--- config.mk ---
export PLATFORM = asap7
export DESIGN_NAME = apb_slave_responder
export DESIGN_NICKNAME = d
export VERILOG_FILES = /design/src/rtl/apb_slv_pkg.sv /design/src/rtl/apb_slv_lfsr.sv /design/src/rtl/apb_slave_responder.sv
export SDC_FILE = /design/constraint.sdc
export NUM_CORES = 1
export LEC_CHECK = 0
export BUFFER_PORTS_ARGS = -buffer_cell BUFx2_ASAP7_75t_R
export CAP_MARGIN = 20
export CORE_MARGIN = 2.5
export CORE_UTILIZATION = 65
export CORNER = TC
export CTS_CLUSTER_DIAMETER = 10
export DETAILED_ROUTE_END_ITERATION = 8
export PLACE_DENSITY_LB_ADDON = 0.1
export SETUP_SLACK_MARGIN = 50.0
export SLEW_MARGIN = 5
export SYNTH_ARGS = -nofsm -noshare
export SYNTH_HDL_FRONTEND = slang
export SYNTH_SLANG_ARGS = --single-unit
--- constraint.sdc ---
# times in ps, capacitances in fF
create_clock -name clk -period 600 [get_ports clk]
set_input_delay 30 -clock clk [delete_from_list [all_inputs] [get_ports clk]]
set_output_delay 30 -clock clk [all_outputs]
set_load 0.5 [all_outputs]
--- src/rtl/apb_slv_pkg.sv ---
// Shared types and constants for the APB register-bank completer.
package apb_slv_pkg;

  localparam int unsigned APB_DATA_W = 32;
  localparam int unsigned WAIT_W     = 4;
  localparam int unsigned LFSR_W     = 16;

  localparam logic [LFSR_W-1:0] LFSR_SEED = 16'hACE1;
  // Taps 16,14,13,11 expressed as state bits 15,13,12,10.
  localparam logic [LFSR_W-1:0] LFSR_TAPS = 16'hB400;

  typedef enum logic [1:0] {
    IDLE   = 2'd0,
    ACCESS = 2'd1,
    DONE   = 2'd2
  } state_e;

  typedef logic [APB_DATA_W-1:0] word_t;

endpackage

--- src/rtl/apb_slv_lfsr.sv ---
// 16-bit Fibonacci LFSR stepped once per enable; exposes the low nibble
// used to randomise the wait-state count.
module apb_slv_lfsr
  import apb_slv_pkg::*;
(
  input  logic              clk,
  input  logic              rst_n,
  input  logic              en,
  output logic [WAIT_W-1:0] value
);

  logic [LFSR_W-1:0] lfsr;

  // Shift left, feeding back the XOR of the tapped bits.
  always_ff @(posedge clk or negedge rst_n) begin
    if (!rst_n) begin
      lfsr <= LFSR_SEED;
    end else if (en) begin
      lfsr <= {lfsr[LFSR_W-2:0], ^(lfsr & LFSR_TAPS)};
    end
  end

  assign value = lfsr[WAIT_W-1:0];

endmodule

--- src/rtl/apb_slave_responder.sv ---
// APB3 completer with a word-addressed register bank, programmable wait
// states and PSLVERR on misaligned / out-of-range accesses.
// Optional: define APB_SLV_LFSR_WAIT_EN to mask the wait count with an LFSR.
module apb_slave_responder
  import apb_slv_pkg::*;
#(
  parameter int unsigned       ADDR_W      = 32,
  parameter int unsigned       DATA_W      = 32,
  parameter int unsigned       NUM_REGS    = 16,
  parameter logic [ADDR_W-1:0] BASE_ADDR   = '0,
  parameter int unsigned       WAIT_CYCLES = 0
) (
  input  logic              clk,
  input  logic              rst_n,
  input  logic              psel,
  input  logic              penable,
  input  logic              pwrite,
  input  logic [ADDR_W-1:0] paddr,
  input  logic [DATA_W-1:0] pwdata,
  output logic [DATA_W-1:0] prdata,
  output logic              pready,
  output logic              pslverr
);

  localparam int unsigned       IDX_W     = $clog2(NUM_REGS);
  localparam logic [ADDR_W-3:0] REG_LIMIT = (ADDR_W-2)'(NUM_REGS);
  localparam logic [WAIT_W-1:0] WAIT_LOAD = WAIT_W'(WAIT_CYCLES);

  state_e            state_q, state_d;
  logic [WAIT_W-1:0] cnt_q, cnt_d;
  logic [IDX_W-1:0]  idx_q;
  logic              write_q;
  logic              err_q;
  logic [DATA_W-1:0] wdata_q;
  word_t             regs [NUM_REGS];

  logic [ADDR_W-1:0] off_c;
  logic              err_c;
  logic [WAIT_W-1:0] load_c;
  logic              setup_c;
  logic              commit_c;
  logic              pready_d;
  logic              pslverr_d;
  logic [DATA_W-1:0] prdata_d;

  // Address decode of the setup-phase address.
  always_comb begin
    off_c = paddr - BASE_ADDR;
    err_c = (paddr < BASE_ADDR) || (off_c[1:0] != 2'b00) ||
            (off_c[ADDR_W-1:2] >= REG_LIMIT);
  end

`ifdef APB_SLV_LFSR_WAIT_EN
  logic [WAIT_W-1:0] lfsr_nib;

  apb_slv_lfsr u_lfsr (
    .clk   (clk),
    .rst_n (rst_n),
    .en    (setup_c),
    .value (lfsr_nib)
  );

  assign load_c = lfsr_nib & WAIT_LOAD;
`else
  assign load_c = WAIT_LOAD;
`endif

  // State register.
  always_ff @(posedge clk or negedge rst_n) begin
    if (!rst_n) state_q <= IDLE;
    else        state_q <= state_d;
  end

  // Next state and next registered response.
  always_comb begin
    state_d   = state_q;
    cnt_d     = cnt_q;
    setup_c   = 1'b0;
    commit_c  = 1'b0;
    pready_d  = 1'b0;
    pslverr_d = 1'b0;
    prdata_d  = '0;
    unique case (state_q)
      IDLE: begin
        if (psel && !penable) begin
          setup_c = 1'b1;
          cnt_d   = load_c;
          state_d = ACCESS;
        end
      end
      ACCESS: begin
        if (!psel) begin
          state_d = IDLE;
        end else if (penable) begin
          if (cnt_q != '0) begin
            cnt_d = cnt_q - WAIT_W'(1);
          end else begin
            state_d   = DONE;
            pready_d  = 1'b1;
            pslverr_d = err_q;
            if (!err_q && !write_q) prdata_d = DATA_W'(regs[idx_q]);
          end
        end
      end
      DONE: begin
        commit_c = write_q && !err_q;
        state_d  = IDLE;
      end
      default: state_d = IDLE;
    endcase
  end

  // Wait counter, latched setup phase and registered response.
  always_ff @(posedge clk or negedge rst_n) begin
    if (!rst_n) begin
      cnt_q   <= '0;
      idx_q   <= '0;
      write_q <= 1'b0;
      err_q   <= 1'b0;
      wdata_q <= '0;
      pready  <= 1'b0;
      pslverr <= 1'b0;
      prdata  <= '0;
    end else begin
      cnt_q   <= cnt_d;
      pready  <= pready_d;
      pslverr <= pslverr_d;
      prdata  <= prdata_d;
      if (setup_c) begin
        idx_q   <= off_c[IDX_W+1:2];
        write_q <= pwrite;
        err_q   <= err_c;
        wdata_q <= pwdata;
      end
    end
  end

  // Register bank; writes commit during the DONE cycle.
  always_ff @(posedge clk or negedge rst_n) begin
    if (!rst_n) begin
      for (int unsigned i = 0; i < NUM_REGS; i++) regs[i] <= '0;
    end else if (commit_c) begin
      regs[idx_q] <= APB_DATA_W'(wdata_q);
    end
  end

endmodule

# --- Word-level counts from Yosys, hierarchy flattened ---
# Cells that the tools add are included.
word_totals:
  register_bits: 590
  mem_count: 0
  in_bits: 69
  wordCells: 84
  mem_bits_rw: 0
  latchBits: 0
  rom_bits: 0
  output_inout_bits: 34
op_classes:
  n_eq_ne: 8
  n_mux: 32
  addsub: 1
  div_mod_pow: 0
  order_cmp: 3
  bitwise: 1
  n_reduce_logical: 14
  multipliers: 0
  shifts: 0
ops:
  columns: ["op", "n"]
  rows:
  - ["512-bit bitwise mux", 1]
  - ["32-bit two-way mux", 8]
  - ["32-bit binary-select mux with 4-bit select", 1]
  - ["32-bit demux with 4-bit select", 1]
  - ["30-bit by 5-bit greater-or-equal comparator with 1-bit output (second input constant)", 1]
  - ["4-bit two-way mux", 4]
  - ["1-bit two-way mux", 11]
  - ["2-bit two-way mux", 4]
  - ["2-bit inequality test (second input constant)", 4]
  - ["4-bit case mux with 2 select lines", 1]
  - ["3-bit inequality test (second input constant)", 2]
  - ["5-bit greater-or-equal comparator (second input constant)", 1]
  - ["5-bit by 1-bit less-than comparator with 1-bit output (second input constant)", 1]
  - ["4-bit NOT with 5-bit output", 1]
  - ["5-bit AND reduction", 1]
  - ["1-bit logical AND", 4]
  - ["2-bit case mux with 2 select lines", 1]
  - ["2-bit nonzero test", 2]
  - ["4-bit nonzero test", 1]
  - ["4-bit by 1-bit subtractor with 4-bit output (second input constant)", 1]
  - ["1-bit zero test", 3]
  - ["3-bit AND reduction", 1]
  - ["2-bit by 1-bit equality test with 1-bit output (second input constant)", 1]
  - ["2-bit equality test (second input constant)", 1]
  - ["2 further kinds", 2]

# --- Depth between registers and ports, before layout ---
# Gate-level depths: netlist of run 1.
depth:
  word_depth: 9
  mapped_depth: 8
  depth_no_buf: 5

# --- Least setup slack after synthesis of run 1 ---
# OpenSTA, ideal clock, no wires.
synth_timing:
  path_type: "reg-to-reg"
  startpoint: "reg state_q[1]"
  endpoint: "reg regs[0] (netlist bit)"
  period_less_slack_ps: 293.3
  arrival_ps: 274.4
  n_path_buf: 2
  slack_ps: 306.7
  setup_time_ps: 18.9
  t_required_ps: 581.1
  stages_incl_launch_ff: 7
  cell_sequence: "DFFASRHQNx1 > INVx1 > AND5x1 > AND3x1 > BUFx3 > BUFx2 > OA21x2"
synth_between:
  elab_chain_cells: 2
synth_lines:
  columns: ["element", "line_no", "rtl"]
  rows:
  - ["start, declared", "apb_slave_responder.sv:29", "state_e state_q, state_d;"]
  - ["start signal, assigned", "apb_slave_responder.sv:71", "else state_q <= state_d;"]
  - ["2-bit equality test", "apb_slave_responder.sv:83", "unique case (state_q)"]
  - ["1-bit two-way mux", "apb_slave_responder.sv:83", null]
  - ["end signal, assigned by index", "apb_slave_responder.sv:143", "regs[idx_q] <= APB_DATA_W'(wdata_q);"]
  - ["end, declared", "apb_slave_responder.sv:35", "word_t regs [NUM_REGS];"]
# Every way passes these cells.
# A chain may end at the register's enable or synchronous reset.

# --- Final worst setup path of run 1 ---
layout_timing:
  startpoint: "reg idx_q[2]"
  endpoint: "reg prdata[28]"
layout_between:
  elab_chain_cells: 9
layout_lines:
  columns: ["element", "line_no", "rtl"]
  rows:
  - ["start, declared", "apb_slave_responder.sv:31", "logic [IDX_W-1:0] idx_q;"]
  - ["start signal, assigned", "apb_slave_responder.sv:130", "idx_q <= off_c[IDX_W+1:2];"]
  - ["4-bit NOT with 5-bit output (not written as such)", "apb_slave_responder.sv:101", "if (!err_q && !write_q) prdata_d = DATA_W'(regs[idx_q]);"]
  - ["32-bit binary-select mux with 4-bit select", "apb_slave_responder.sv:101", null]
  - ["32-bit two-way mux (not written as such) (2 in series)", "apb_slave_responder.sv:101", null]
  - ["32-bit two-way mux", "apb_slave_responder.sv:101", null]
  - ["32-bit two-way mux", "apb_slave_responder.sv:95", "if (cnt_q != '0) begin"]
  - ["32-bit two-way mux", "apb_slave_responder.sv:94", "end else if (penable) begin"]
  - ["32-bit two-way mux", "apb_slave_responder.sv:92", "if (!psel) begin"]
  - ["32-bit two-way mux", "apb_slave_responder.sv:83", null]
  - ["via prdata_d[28]", "apb_slave_responder.sv:44", "logic [DATA_W-1:0] prdata_d;"]
  - ["end signal, assigned", "apb_slave_responder.sv:128", "prdata <= prdata_d;"]
  - ["end, declared", "apb_slave_responder.sv:20", "output logic [DATA_W-1:0] prdata,"]
# The timed path passes the listed nets, and every way through them passes these cells. The select of a mux whose other input is x is not followed.

==> results of run 1 <==
-- sequential cells by signal, summed over array words and instances, names as in the netlist --
signal	count
regs	512
prdata	32
wdata_q	32
cnt_q	4
idx_q	4
state_q	2
err_q	1
pready	1
pslverr	1
write_q	1
-- layer usage --
metal / track usage (%) / routed length (um)
M2: 28.6 / 3070
M3: 26.2 / 5120
M6: 0 / 6
M7: 0 / 0
M5: 1.67 / 202
M4: 3.13 / 1570
-- worst paths after layout --
path | to | slack, ps | cells past startpoint
max reg2reg | prdata[28] | 143 | 5
min reg2reg | regs[483] | 58 | 1
max | prdata[28] | 143 | 5
min | wdata_q[16] | 5 | 5
min in group asynchronous | regs[43] | 15 | 5
max in group asynchronous | regs[287] | 463 | 5
-- power by group through the flow --
stage	Clock (mW)	Combinational, mW	Sequential (mW)
2_1_floorplan	0	0.443	0.729
3_3_place_gp	0	0.434	0.800
3_5_place_dp	0	0.438	0.801
4_1_cts	0.866	0.465	0.785
5_1_grt	0.899	0.496	0.788
6_report	0.868	0.481	0.784
-- layout make-up --
| cell class | count | area (um2) | share of cell area (%) |
|---|---|---|---|
| clock inverters | 8 | 0.962 | 0.199 |
| multi-input cells | 1780 | 178 | 36.8 |
| tie cells | 590 | 25.8 | 5.34 |
| inverters | 299 | 13.1 | 2.70 |
| well taps | 236 | 6.88 | 1.42 |
| clock buffers | 52 | 13.0 | 2.69 |
| repair buffers | 275 | 22.2 | 4.60 |
| flip-flops and latches | 590 | 224 | 46.2 |
-- cell families after synthesis --
logic type / share of synthesized area [%]
and+or+nand+nor: 19.3
AOI/OAI and AO/OA: 21.9
DFF: 51.7
buffers and inverters: 7.20
other: 0.0101
-- critical path: cells and delay by family, from the launching register on --
family                 cells  cell delay (ps)
AOI/OAI and AO/OA          2              115
buffers and inverters      1               61
DFF                        1              100
and+or+nand+nor            2              155
-- through the flow --
step	util, %	hold WS (ps)	instances
2_1_floorplan	-	8.84	3495
3_3_place_gp	70.4	54.6	3645
3_5_place_dp	70.4	54.9	3645
4_1_cts	74.0	0.301	3830
5_1_grt	74.0	1.32	3830
6_report	74.0	4.78	3830
-- layout by cell type (no fill, tap or decap), types with 31 or more instances in the layout --
cell	n
AOI21x1	256
OA211x2	256
NAND2x1	527
BUFx2	231
OR4x1	68
TIEHIx1	590
NOR2x1	37
AO22x2	31
OA21x2	262
AND2x2	270
AO21x1	36
DFFASRHQNx1	590
INVx1	299
==> reports/results.tsv, run 1 <==
stage	metric	value	unit
placed_design	dpl_cell_area	460	um2
floorplanning	fp.dieW	30.8	um
floorplanning	chipHeight	30.8	um
placed_design	post-dp-hpwl	5820	um
critical_path	cp-start-kind	flip-flop	
clock_network	htree_levels	2	
critical_path	cp_max_fo	64	
timing	period_needed	457	ps
clock_network	cts_buffer_depth	3	
status	status	finished with violations	
synth	synth_top_area_share	51.7	%
finish	fin_nets	3639	
timing	skew	9.86	ps
floorplanning	coreArea	654	um2
timing	post-route-period-util	76.2	%
global_route	grt_pass1_vias	26900	
synth	syn_inst	2906	
synth	ys_ff_latch	590	
pwr	pwr-share-seq	36.8	%
finish	final_area	484	um2
timing	fin_setup_tns	0	ps
synth	synth_ff_type	DFFASRHQNx1	
finish	layout-drive-gt1-share	32.3	%
pwr	p_sw_share	36.6	%
critical_path	slowest_delay	116	ps
placed_design	gp_congestion	0.573	
finish	area_growth	11.7	%
route	routedWlPerCell	2.60	um
critical_path	r2r_start	idx_q[2]	
synth	yosysWarnings	1	
clock_network	hold_buffers	125	
critical_path	cp.arrival	539	ps
synth	synth_top_cell_by_area	DFFASRHQNx1	
floorplanning	rows	94	
critical_path	cp_slowest_cell	AND2x2	
finish	fill_cells	3282	
synth	async_reset_ff_share	100	%
route	via_per_inst	7.82	
pwr	clkPwrFrac	40.7	%
pwr	comb_power_share	22.5	%
timing	slew_headroom	-8.51	%
hold_path	worstHoldStart	pwdata[16]	
clock_network	tritoncts	built	
global_route	grt_max_degree	134	
global_route	overflow	0	
status	violations	slew limit	
synth	synth_area_leaders	DFFASRHQNx1 (52%), NAND2x1 (11%), AOI21x1 (6.9%)	
critical_path	crit_type	flip-flop to flip-flop	
timing	setup_viol	0	
route	wl	9970	um
hold_path	holdCritPathClass	primary input to flip-flop	
timing	hold_violations	0	
pwr	leakagePower	386	nW
pwr	switching_power	0.781	mW
synth	yosys.cell_types.count	28	
synth	synth-seq-area-share	51.7	%
floorplanning	io-pin-count	103	
route	firstDrtPassIters	4	
floorplanning	die-area	949	um2
placed_design	numPortBuffers	102	
clock_network	cts_buffers	34	
timing	rsz0062_at_grt	false	
finish	antenna_cells	0	
pwr	power.density	4410	nW/um2
pwr	internal_power	1.35	mW
critical_path	crit_required	682	ps
clock_network	path_clk_slew	20	ps
timing	fmax	2.19	GHz
synth	synth_commonest_cells	DFFASRHQNx1 (590), NAND2x1 (527), INVx1 (299), AND2x2 (270), OA21x2 (262)	
synth	synth_area	433	um2
global_route	globalRouteTotalUtil	12.2	%
clock_network	cts.sinks	590	
pwr	p_total	2.13	mW
placed_design	dp_slack	166	ps
flow_run	maxCapViolCount	0	
critical_path	path_cells	INVx1 > AND2x2 > OA211x2 > OR4x1 > AO22x2	
timing	report.final.slew_viol_count	50	
route	drc	0	
pwr	ir_drop	0.00351	V
route	ant_nets	0	
route	drt_iter0_markers	957	
global_route	grt_pass1_wl	15100	um
critical_path	startpoint	idx_q[2]	
floorplanning	start_util	66.2	%
critical_path	end_kind	flip-flop	
synth	synth_most_common_cell	DFFASRHQNx1	
clock_network	cts_root_buf	BUFx8	
clock_network	insertion_delay	94	ps
timing	max_slew.worst_pin.slew	347	ps
route	via_count	29900	
timing	fin_ws	143	ps
clock_network	postCtsSetupBuffers	0	
synth	avgSynthCellArea	0.149	um2
No activity file was read; power rests on OpenSTA's default activity.
==> inputs of run 2 (changes only) <==
CORE_UTILIZATION = 56   (was 65)
clock period = 400 ps   (was 600 ps; I/O delays follow)
==> run 2 against run 1 <==
  * The run now ends clean
  * Wire length up 3.7%
  * Count of clock-buffer cells in the layout unchanged
  * Total power up 53%
  * Clock skew up 0.086 ps
  * Combinational power up 57%
  * First-iteration DRC count down 19%
  * Design area up 2.0%
  * Sequential power up 51%
  * Flip-flop and latch count unchanged
  * Critical path type unchanged
==> reports/results.tsv, run 2 (synthesis results as in run 1) <==
stage	metric	value	unit	change
critical_path	cp.arrival	428	ps	was 539 ps
finish	area_growth	14.0	%	was 11.7%
route	drt_iter0_markers	773		was 957
timing	fin_ws	53.5	ps	was 143 ps
route	firstDrtPassIters	4		unchanged
clock_network	path_clk_slew	17	ps	was 20 ps
global_route	overflow	0		unchanged
route	via_count	30000		was 29900
clock_network	cts_buffers	35		was 34
clock_network	insertion_delay	95	ps	was 94 ps
hold_path	holdCritPathClass	primary input to flip-flop		unchanged
critical_path	cp_max_fo	34		was 64
finish	fin_nets	3730		was 3639
timing	max_slew.worst_pin.slew	190	ps	was 347 ps
finish	top_register	regs		unchanged
finish	final_area	493	um2	was 484 um2
hold_path	worstHoldStart	paddr[12]		was pwdata[16]
clock_network	cts.sinks	590		unchanged
clock_network	cts_buffer_depth	3		unchanged
timing	hold_violations	0		unchanged
pwr	p_total	3.26	mW	was 2.13 mW
timing	post-route-period-util	86.6	%	was 76.2%
floorplanning	io-pin-count	103		unchanged
placed_design	numPortBuffers	102		unchanged
pwr	ir_drop	0.00352	V	was 0.00351 V
clock_network	tritoncts	built		unchanged
critical_path	crit_required	482	ps	was 682 ps
critical_path	cp-start-kind	flip-flop		unchanged
finish	antenna_cells	0		unchanged
finish	final_cell_mix	DFFASRHQNx1 (590), TIEHIx1 (590), NAND2x1 (527)		unchanged
route	drc	0		unchanged
timing	fin_setup_tns	0	ps	unchanged
floorplanning	start_util	56.6	%	was 66.2%
placed_design	dpl_cell_area	467	um2	was 460 um2
floorplanning	rows	102		was 94
finish	seq_area	224	um2	unchanged
timing	slew_headroom	40.8	%	was -8.51%
timing	period_needed	347	ps	was 457 ps
critical_path	cp_slowest_cell	DFFASRHQNx1		was AND2x2
route	via_per_inst	7.62		was 7.82
floorplanning	coreArea	764	um2	was 654 um2
finish	fill_cells	3965		was 3282
route	wl	10300	um	was 9970 um
clock_network	cts_root_buf	BUFx8		unchanged
floorplanning	die-area	1080	um2	was 949 um2
finish	multiInputGateArea	178	um2	unchanged
timing	skew	9.95	ps	was 9.86 ps
critical_path	slowest_delay	77	ps	was 116 ps
status	status	complete, no violations		was finished with violations
timing	report.final.slew_viol_count	0		was 50
placed_design	post-dp-hpwl	6250	um	was 5820 um
global_route	globalRouteTotalUtil	11.4	%	was 12.2%
route	routedWlPerCell	2.62	um	was 2.60 um
finish	reg_top3	regs (512), prdata (32), wdata_q (32)		unchanged
flow_run	maxCapViolCount	0		unchanged
global_route	grt_max_degree	137		was 134
critical_path	reg2reg_slack	53	ps	was 143 ps
finish	fin_util	64.5	%	was 74.0%
floorplanning	fp.dieW	32.8	um	was 30.8 um
clock_network	htree_levels	2		unchanged
route	ant_nets	0		unchanged
critical_path	end_kind	flip-flop		unchanged
pwr	power.density	6600	nW/um2	was 4410 nW/um2
hold_path	min_to	err_q		was wdata_q[16]
placed_design	dp_slack	60.7	ps	was 166 ps
placed_design	gp_congestion	0.567		was 0.573
finish	layout.cells.non_filler	3941		was 3830
placed_design	placed_cells	3711		was 3645
global_route	grt_pass1_wl	15600	um	was 15100 um
finish	largest_reg_flops	512		unchanged
floorplanning	chipHeight	32.8	um	was 30.8 um
critical_path	path_cells	INVx1 > AND2x2 > BUFx10 > OA211x2 > OR4x1 > AO22x2		was INVx1 > AND2x2 > OA211x2 > OR4x1 > AO22x2
critical_path	r2r_cells	6		was 5
timing	setup_viol	0		unchanged
hold_path	hold_path_depth	5		unchanged
critical_path	crit_type	flip-flop to flip-flop		unchanged
global_route	grt_pass1_vias	27100		was 26900
critical_path	r2r_start	idx_q[0]		was idx_q[2]
pwr	leakagePower	401	nW	was 386 nW
timing	rsz0062_at_grt	false		unchanged
timing	fmax	2.89	GHz	was 2.19 GHz
timing	hold_slack	5.06	ps	was 4.78 ps
finish	layout-drive-gt1-share	34.0	%	was 32.3%
critical_path	reg2reg_to	prdata[13]		was prdata[28]
-- run 2: worst max-delay path by stage --
stage | start | to | cells past startpoint
after floorplan | state_q[1] | regs[0] | 6
after global placement | idx_q[1] | prdata[17] | 6
after detailed placement | idx_q[1] | prdata[17] | 6
after CTS | idx_q[1] | prdata[17] | 6
after global routing | cnt_q[1] | prdata[13] | 6
final | idx_q[0] | prdata[13] | 6
-- run 2: cell type report --
type	count	area share, %
Multi-Input combinational cell	1780	36.1
Timing Repair Buffer	365	6.31
Sequential cell	590	45.3
Tap cell	256	1.51
Clock buffer	52	2.67
Inverter	299	2.65
Clock inverter	9	0.213
Tie cell	590	5.23
-- run 2: critical path, delay by kind of cell (launching register included) --
| kind | cells | cell delay [ps] |
|---|---|---|
| compound gates | 2 | 74 |
| buf+inv | 2 | 77 |
| flops | 1 | 77 |
| simple gates | 2 | 90 |
-- run 2: repair_timing --
action,4_1_cts,5_1_grt
hold buffers,160,0
setup buffers,0,9
endpoints found under the hold margin,176,0
endpoints found under the setup margin,0,52
-- run 2: per-layer routing --
metal	wire length [um]	GRT usage [%]	share of wire (%)	vias up
M1	-	-	-	10400
M2	3540	27.2	34	17400
M3	5280	24.0	51	2031
M4	1350	2.63	13	137
M5	161	1.44	1.6	0
M6	0	0	0	0
M7	0	0	0	-
-- run 2: power breakdown --
group | switching, mW | internal (mW) | total [mW]
Clock | 0.624 | 0.695 | 1.32
Combinational | 0.420 | 0.337 | 0.757
Sequential | 0.157 | 1.02 | 1.18
==> inputs of run 3 (changes only) <==
ABC_AREA = 1   (was default)
CORE_UTILIZATION = 57   (was 56)
clock period = 302 ps   (was 400 ps; I/O delays follow)
==> run 3 against run 2 <==
  * The run now ends with slew limit, setup timing unresolved
  * Sequential power rose by 20%
  * Combinational power grew to 3.9 times the previous value
  * Clock power up 46%
  * Count of clock-buffer cells in the layout fell by 1
  * Total power grew 93%
  * Clock skew up 0.62 ps
  * Wire length grew 37%
  * Utilization increased by 7.4 points
  * Sequential share of layout area shrank 12 points
  * Synthesized cell count is 23% higher
  * Critical path type unchanged
  * Critical endpoint is now prdata[10]
  * Largest cell class is now multi-input combinational cells
==> reports/results.tsv, run 3 <==
stage	metric	value	unit	change
critical_path	r2r_start	idx_q[0]		unchanged
route	route.m4.wl	1780	um	was 1350 um
timing	fmax	3.03	GHz	was 2.89 GHz
timing	hold_violations	0		unchanged
pwr	p_total	6.30	mW	was 3.26 mW
clock_network	insertion_delay	99	ps	was 95 ps
floorplanning	start_util	57.8	%	was 56.6%
synth	synth_ff_type	DFFASRHQNx1		unchanged
floorplanning	chipHeight	35.6	um	was 32.8 um
clock_network	cts_buffers	38		was 35
synth	synth-seq-area-share	41.9	%	was 51.7%
floorplanning	coreArea	924	um2	was 764 um2
finish	largest_reg_flops	512		unchanged
synth	synth_area_leaders	DFFASRHQNx1 (42%), OAI21x1 (14%), NOR2x1 (12%)		was DFFASRHQNx1 (52%), NAND2x1 (11%), AOI21x1 (6.9%)
critical_path	cp-start-kind	flip-flop		unchanged
route	via_per_inst	7.74		was 7.62
critical_path	cp_max_fo	41		was 34
finish	seq_area	224	um2	unchanged
finish	antenna_cells	0		unchanged
synth	synth_top_cell_by_area	DFFASRHQNx1		unchanged
timing	period_needed	331	ps	was 347 ps
route	wl	14100	um	was 10300 um
route	via_count	38300		was 30000
critical_path	cp_slowest_cell	DFFASRHQNx1		unchanged
timing	fin_ws	-28.5	ps	was 53.5 ps
route	routedWlPerCell	2.86	um	was 2.62 um
finish	fill_cells	4415		was 3965
pwr	ir_drop	0.00661	V	was 0.00352 V
finish	top_register	regs		unchanged
hold_path	holdCritPathClass	primary input to asynchronous set/reset pin		was primary input to flip-flop
critical_path	cp.arrival	402	ps	was 428 ps
finish	final_common_cell	NOR2x1		
status	violations	slew limit, setup timing		
clock_network	tritoncts	built		unchanged
placed_design	dpl_cell_area	574	um2	was 467 um2
timing	post-route-period-util	109	%	was 86.6%
synth	synth_top_area_share	41.9	%	was 51.7%
global_route	overflow	0		unchanged
clock_network	cts_buffer_depth	3		unchanged
finish	fin_nets	4702		was 3730
pwr	power.density	9480	nW/um2	was 6600 nW/um2
timing	rsz0062_at_grt	true		was false
synth	avgSynthCellArea	0.150	um2	was 0.149 um2
floorplanning	rows	112		was 102
global_route	grt_pass1_wl	18900	um	was 15600 um
synth	yosysWarnings	1		unchanged
placed_design	post-dp-hpwl	7770	um	was 6250 um
clock_network	cts.sinks	590		unchanged
route	drc	0		unchanged
synth	synth_area	534	um2	was 433 um2
finish	layout-drive-gt1-share	30.4	%	was 34.0%
status	status	finished with violations		was complete, no violations
floorplanning	fp.dieW	35.6	um	was 32.8 um
route	firstDrtPassIters	4		unchanged
floorplanning	die-area	1270	um2	was 1080 um2
global_route	grt_max_degree	129		was 137
global_route	grt_pass1_vias	32200		was 27100
route	ant_nets	0		unchanged
finish	final_cell_mix	NOR2x1 (663), OAI21x1 (644), DFFASRHQNx1 (590), TIEHIx1 (590), BUFx2 (293)		was DFFASRHQNx1 (590), TIEHIx1 (590), NAND2x1 (527)
placed_design	numPortBuffers	102		unchanged
critical_path	startpoint	idx_q[0]		unchanged
route	dr_wl_m3	7610	um	was 5280 um
finish	reg_top3	regs (512), prdata (32), wdata_q (32)		unchanged
global_route	globalRouteTotalUtil	11.6	%	was 11.4%
route	wl_m2	4470	um	was 3540 um
synth	syn_inst	3560		was 2906
synth	async_reset_ff_share	100	%	unchanged
clock_network	cts_root_buf	BUFx8		unchanged
critical_path	crit_required	373	ps	was 482 ps
critical_path	end_kind	flip-flop		unchanged
critical_path	crit_type	flip-flop to flip-flop		unchanged
floorplanning	io-pin-count	103		unchanged
finish	multiInputGateArea	278	um2	was 178 um2
timing	max_slew.worst_pin.slew	321	ps	was 190 ps
clock_network	path_clk_slew	17	ps	about the same
timing	hold_slack	4.42	ps	was 5.06 ps
finish	final_area	665	um2	was 493 um2
critical_path	path_cells	BUFx6f > BUFx4f > BUFx24 > NOR2x1 > OAI21x1 > AOI21x1 > NOR2x1 > AOI21x1		was INVx1 > AND2x2 > BUFx10 > OA211x2 > OR4x1 > AO22x2
synth	yosys.cell_types.count	29		was 28
placed_design	gp_congestion	0.560		was 0.567
route	drt_iter0_markers	744		was 773
timing	report.final.slew_viol_count	6		was 0
synth	synth_commonest_cells	NOR2x1 (709), OAI21x1 (644), DFFASRHQNx1 (590), NOR3x1 (256), OA21x2 (256)		was DFFASRHQNx1 (590), NAND2x1 (527), INVx1 (299), AND2x2 (270), OA21x2 (262)
flow_run	maxCapViolCount	0		unchanged
timing	slew_headroom	-0.306	%	was 40.8%
finish	area_growth	24.5	%	was 14.0%
critical_path	slowest_delay	66	ps	was 77 ps
pwr	leakagePower	592	nW	was 401 nW
finish	fin_util	71.9	%	was 64.5%
synth	ys_ff_latch	590		unchanged
timing	setup_viol	86		was 0
synth	synth_most_common_cell	NOR2x1		was DFFASRHQNx1
clock_network	htree_levels	2		unchanged
timing	skew	10.6	ps	was 9.95 ps
==> run 3: power breakdown <==
| part | internal (mW) | switching [mW] | total (mW) |
|---|---|---|---|
| logic | 0.979 | 1.97 | 2.95 |
| clock network | 1.01 | 0.917 | 1.93 |
| registers | 1.38 | 0.0417 | 1.42 |
| total | 3.37 | 2.93 | 6.30 |
==> run 3: stage by stage <==
| step | std cells | setup slack, ps | setup TNS (ps) |
|---|---|---|---|
| after global routing | 4943 | -15.3 | -1531 |
| after floorplan | 4149 | 29.0 | 0 |
| after CTS | 4723 | 4.72 | 0 |
| after detailed placement | 4430 | -21.9 | -1207 |
| final | 4943 | -28.5 | -353 |
| after global placement | 4430 | -14.6 | -428 |
==> run 3: timing repair <==
action / in CTS / in global routing
gates cloned: 13 / 88
hold buffers: 187 / 0
setup endpoints to repair: 544 / 548
hold endpoints to repair: 637 / 0
pin swaps: 35 / 140
setup buffers: 24 / 132
gates resized for setup: 103 / 446
==> run 3: final cells by class <==
type	count	share of cell area [%]
multi-input cells	2416	41.9
flip-flops and latches	590	33.6
repair buffers	780	15.3
tie cells	590	3.88
clock buffers	51	2.11
inverters	215	1.56
well taps	281	1.23
clock inverters	18	0.395
repair inverters	2	0.0351
==> run 3: final timing paths <==
path / to / slack, ps / cells past startpoint
min in group clk: wdata_q[15] / 9 / 6
worst max register to register: prdata[10] / -29 / 8
worst min-delay path: regs[326] / 4 / 5
worst min register to register: cnt_q[3] / 67 / 1
worst max-delay path: prdata[10] / -29 / 8
max in group asynchronous: regs[473] / 78 / 6
==> run 3: worst max-delay path, delay by kind of cell (launching register included) <==
kind | cells | cell delay, ps
AO/OA/AOI/OAI | 3 | 46
flip-flops | 1 | 66
AND/OR/NAND/NOR | 2 | 49
buffers and inverters | 3 | 89
==> run 3: logic make-up after synthesis <==
group / after synthesis / synth area share, %
other: 1 / 0.00819
and+or+nand+nor: 1186 / 25.0
DFF: 590 / 41.9
AOI/OAI and AO/OA: 1229 / 25.2
buffers and inverters: 553 / 7.89
xor gates and xnor gates: 1 / 0.0300
==> run 3: routing by layer <==
layer  track usage (%)  up-vias  part of all wire, %
M1                   -    13200                    -
M2                27.4    22100                   32
M3                25.4     2828                   54
M4                1.70      216                   13
M5                1.63        4                  2.0
M6                   0        0                0.064
M7                   0        -                    0
